File: config.mk
export PLATFORM = ihp-sg13g2
export DESIGN_NAME = regfile_dump
export DESIGN_NICKNAME = d
export VERILOG_FILES = /design/src/rtl/regfile_dump_pkg.sv /design/src/rtl/regfile_dump.sv
export SDC_FILE = /design/constraint.sdc
export NUM_CORES = 1
export LEC_CHECK = 0
export ABC_CLOCK_PERIOD_IN_PS = 1700
export BUFFER_PORTS_ARGS = -buffer_cell sg13g2_buf_2
export CAP_MARGIN = 20
export CORE_MARGIN = 20
export CORE_UTILIZATION = 30
export CTS_BUF_LIST = sg13g2_buf_2 sg13g2_buf_4 sg13g2_buf_8
export DETAILED_ROUTE_END_ITERATION = 7
export HOLD_SLACK_MARGIN = 0.08
export PLACE_DENSITY = 0.56
export SYNTH_ARGS = -nofsm -noshare
export SYNTH_HDL_FRONTEND = slang
export SYNTH_SLANG_ARGS = --single-unit
File: constraint.sdc
create_clock -name clock -period 1.7 [get_ports clock]
set_input_delay 0.34 -clock clock [delete_from_list [all_inputs] [get_ports clock]]
set_output_delay 0.34 -clock clock [all_outputs]
set_load 0.1 [all_outputs]
File: src/rtl/regfile_dump_pkg.sv
// regfile_dump_pkg: shared FSM encoding and register file geometry for the dump walker
package regfile_dump_pkg;
  localparam int DATA_W_DEF = 32;
  localparam int ADDR_W_DEF = 5;
  localparam int REG_COUNT = 32;
  typedef enum logic [1:0] {
    IDLE  = 2'd0,
    RUN   = 2'd1,
    DRAIN = 2'd2,
    DONE  = 2'd3
  } state_t;
endpackage

File: src/rtl/regfile_dump.sv
// regfile_dump: walks a register range through one async read port and streams values over valid/ready
module regfile_dump
  import regfile_dump_pkg::*;
#(
  parameter int DATA_W = DATA_W_DEF,
  parameter int ADDR_W = ADDR_W_DEF
) (
  input  logic              clock,
  input  logic              reset_n,
  input  logic              start,
  input  logic [ADDR_W-1:0] first_reg,
  input  logic [ADDR_W-1:0] last_reg,
  output logic [ADDR_W-1:0] rd_path,
  input  logic [DATA_W-1:0] rd_data,
  output logic              out_valid,
  input  logic              out_ready,
  output logic [DATA_W-1:0] out_data,
  output logic [ADDR_W-1:0] out_index,
  output logic              out_last,
  output logic              busy,
  output logic              done
);
  state_t            state_q, state_d;
  logic [ADDR_W-1:0] ptr_q, ptr_d;
  logic [ADDR_W:0]   remain_q, remain_d;
  logic              out_valid_q, out_valid_d;
  logic [DATA_W-1:0] out_data_q, out_data_d;
  logic [ADDR_W-1:0] out_index_q, out_index_d;
  logic              out_last_q, out_last_d;
  logic              cap, is_last;
  assign cap = !out_valid_q || out_ready;
  assign is_last = remain_q == (ADDR_W+1)'(1);
  always_comb begin
    state_d     = state_q;
    ptr_d       = ptr_q;
    remain_d    = remain_q;
    out_valid_d = out_valid_q;
    out_data_d  = out_data_q;
    out_index_d = out_index_q;
    out_last_d  = out_last_q;
    unique case (state_q)
      IDLE: if (start) begin
        ptr_d    = first_reg;
        remain_d = {1'b0, last_reg - first_reg} + (ADDR_W+1)'(1);
        state_d  = RUN;
      end
      RUN: if (cap) begin
        out_data_d  = rd_data;
        out_index_d = ptr_q;
        out_last_d  = is_last;
        out_valid_d = 1'b1;
        remain_d    = remain_q - (ADDR_W+1)'(1);
        // pointer freezes on the final register so rd_path holds through DRAIN/DONE/IDLE
        state_d     = is_last ? DRAIN : RUN;
        ptr_d       = is_last ? ptr_q : ptr_q + ADDR_W'(1);
      end
      DRAIN: if (out_ready) begin
        out_valid_d = 1'b0;
        state_d     = DONE;
      end
      DONE: state_d = IDLE;
    endcase
  end
  always_ff @(posedge clock or negedge reset_n) begin
    if (!reset_n) begin
      state_q     <= IDLE;
      ptr_q       <= '0;
      remain_q    <= '0;
      out_valid_q <= 1'b0;
      out_data_q  <= '0;
      out_index_q <= '0;
      out_last_q  <= 1'b0;
    end else begin
      state_q     <= state_d;
      ptr_q       <= ptr_d;
      remain_q    <= remain_d;
      out_valid_q <= out_valid_d;
      out_data_q  <= out_data_d;
      out_index_q <= out_index_d;
      out_last_q  <= out_last_d;
    end
  end
  assign rd_path   = ptr_q;
  assign out_valid = out_valid_q;
  assign out_data  = out_data_q;
  assign out_index = out_index_q;
  assign out_last  = out_last_q;
  assign busy      = state_q != IDLE;
  assign done      = state_q == DONE;
endmodule

==> impl_metrics.json <==
{
  "vias": 2092,
  "place_hpwl_mm": 7.94,
  "yosysTopAreaCell": "dfrbpq_1",
  "htree_levels": 3,
  "start_util_pct": 30.9,
  "netlist_top_cells_area": "dfrbpq_1, mux2_1, o21ai_1",
  "grtUsageTotal_pct": 4.88,
  "critical_path_required_ps": 1810,
  "clk_latency_ps": 230,
  "cts_tree": "built",
  "hold_class": "in2reg",
  "reg2reg_depth": 5,
  "tns_ps": 0,
  "antenna_found_initial": 0,
  "synth_common_cells": "dfrbpq_1, mux2_1, o21ai_1",
  "r2r_slack_ps": 250,
  "finalCriticalPeriod_ps": 1450,
  "clkTransAtPathRegs_ps": 50,
  "cts_sinks": 52,
  "final_max_slew_viol_count": 0,
  "yosysWarnings": 1,
  "ys_ff_latch": 52,
  "fin_crit_sh_pct": 85.4,
  "ys_seq_area_share_pct": 54.8,
  "yosys.cell_count.top_type": "dfrbpq_1",
  "clock_skew_ps": 8.51,
  "power.leakage_nw": 608,
  "portBuffers": 91,
  "cts_resized": 0,
  "ant_nets": 0,
  "synth_nets": 284,
  "chipWidth_um": 165,
  "synth_flop_cell": "dfrbpq_1",
  "core_area_um2": 15000,
  "rows": 32,
  "routed_wl_mm": 9.96,
  "maxCapViolations": 0,
  "drt_iter0_markers": 75,
  "max_slew_margin_pct": 82.8,
  "grt_first_pass_wirelength_mm": 14.8,
  "rr_startpoint": "state_q[0]",
  "tightest_slew_ps": 431,
  "hold_viol_final": 0,
  "clock_path_buffers": 2,
  "drv_fanout": 0,
  "power_density_nw_per_um2": 894,
  "antenna_cells": 0,
  "drc": 0,
  "grt_pass1_vias": 2294,
  "numCtsBuffers": 9,
  "max_freq_mhz": 689,
  "die_y_um": 165,
  "status": "finished clean",
  "first_pass_iters": 4,
  "critPathKind": "reg2reg",
  "tap_cells": 0,
  "grt_max_degree": 9,
  "synth_cell_types": 30,
  "ir_drop_mv": 12.4,
  "boundaryPins": 92,
  "synthCells": 238,
  "synth_top_area_share_pct": 54.8,
  "syn_avg_cell_area_um2": 19.5,
  "post_drt_wl_per_cell_um": 27.9,
  "cts_hold_buffers": 0,
  "setup_ws_ps": 248,
  "crit_path_start_kind": "register",
  "filler_cell_count": 960,
  "crit_start": "state_q[0]",
  "grt_setup_unrepaired": "false",
  "postCtsSetupRepairBufs": 0,
  "fin_cells": 357,
  "setup_viol": 0,
  "path_max_fanout": 8,
  "layout-drive-gt1-share_pct": 31.1,
  "cp.arrival_ps": 1560,
  "post-place-ws_ps": 223,
  "syn_area_um2": 4650,
  "endpoint_kind": "register",
  "critical_path.endpoint": "out_data[23]",
  "rr_endpoint": "out_data[23]",
  "grt-ovfl-total": 0,
  "whs_ps": 287,
  "num-nets-final": 401,
  "syn_to_final_growth_pct": 23.5,
  "total_power_mw": 5.14,
  "gp_congestion": 0.500,
  "placed_cells": 344,
  "root_buffer": "buf_4",
  "viasPerCell": 5.86,
  "fp.dieArea_um2": 27100
}
-- per-layer routing --
metal / vias up / wire, um / track usage, % / share of wire (%)
Metal5: - / 0 / 0 / 0
Metal4: 0 / 23 / 0 / 0.23
Metal3: 6 / 5200 / 8.90 / 52
Metal2: 962 / 4740 / 10.8 / 48
Metal1: 1124 / - / - / -
-- where the power goes --
group / total (mW) / internal [mW] / switching [mW]
logic: 2.29 / 0.610 / 1.68
registers: 2.37 / 2.19 / 0.181
clock network: 0.471 / 0.203 / 0.268
total: 5.14 / 3.00 / 2.13
-- sequential cells by signal, summed over array words and instances, names as in the netlist --
name,count
rd_path,5
out_last,1
out_valid,1
out_index,5
remain_q,6
out_data,32
state_q,2
-- worst min path at each step --
stage          slack [ps]  cells past startpoint   startpoint           end
2_1_floorplan         310                      2  remain_q[5]   remain_q[5]
3_3_place_gp          290                      2     out_last      out_last
3_5_place_dp          290                      2     out_last      out_last
4_1_cts               280                      3    out_ready    state_q[0]
5_1_grt               270                      2  rd_data[17]  out_data[17]
6_report              290                      3    out_ready    state_q[0]
-- stage by stage --
stage,cell area (um2),utilization (%)
after floorplan,4650,-
after global placement,5590,37.2
after detailed placement,5590,37.2
after CTS,5750,38.2
after global routing,5750,38.2
final,5750,38.2
-- cell families after synthesis --
group	after synthesis	share of synthesized area (%)
flip-flops	52	54.8
AO/OA/AOI/OAI	50	11.0
XOR/XNOR	6	1.87
multiplexers	39	15.2
AND/OR/NAND/NOR	70	13.9
buffers and inverters	21	3.32
-- critical path, stage by stage, from the launching register on --
cell and delay (ps):
dfrbpq_1 230, nand2b_1 220, nor2_1 410, buf_8 180
buf_4 120, mux2_1 170
-- cell type report --
class | instances | area (um2) | area share [%]
Sequential cell | 52 | 2550 | 44.3
Clock inverter | 4 | 21.8 | 0.379
Inverter | 11 | 61.7 | 1.07
Multi-Input combinational cell | 165 | 1950 | 33.9
Clock buffer | 9 | 131 | 2.27
Timing Repair Buffer | 116 | 1030 | 18.0
-- layout by cell type, fill, tap and decap left out, types with 3 or more instances in the layout --
cell      Yosys  layout
buf_2         7      93
dfrbpq_1     52      52
mux2_1       39      39
o21ai_1      22      22
buf_1         2      21
nor2_1       15      15
inv_1        10      14
a21oi_1      11      11
buf_4         1      10
nor2b_1       8       8
nand3_1       8       8
nor3_1        8       8
a22oi_1       7       7
nand2_1       6       6
a21o_1        6       6
nand2b_1      5       5
and2_1        4       4
xor2_1        4       4
or2_1         3       3
nand4_1       3       3
nor2b_2       3       3
a221oi_1      3       3
nor4_1        3       3
No activity file was read; power rests on OpenSTA's default activity.
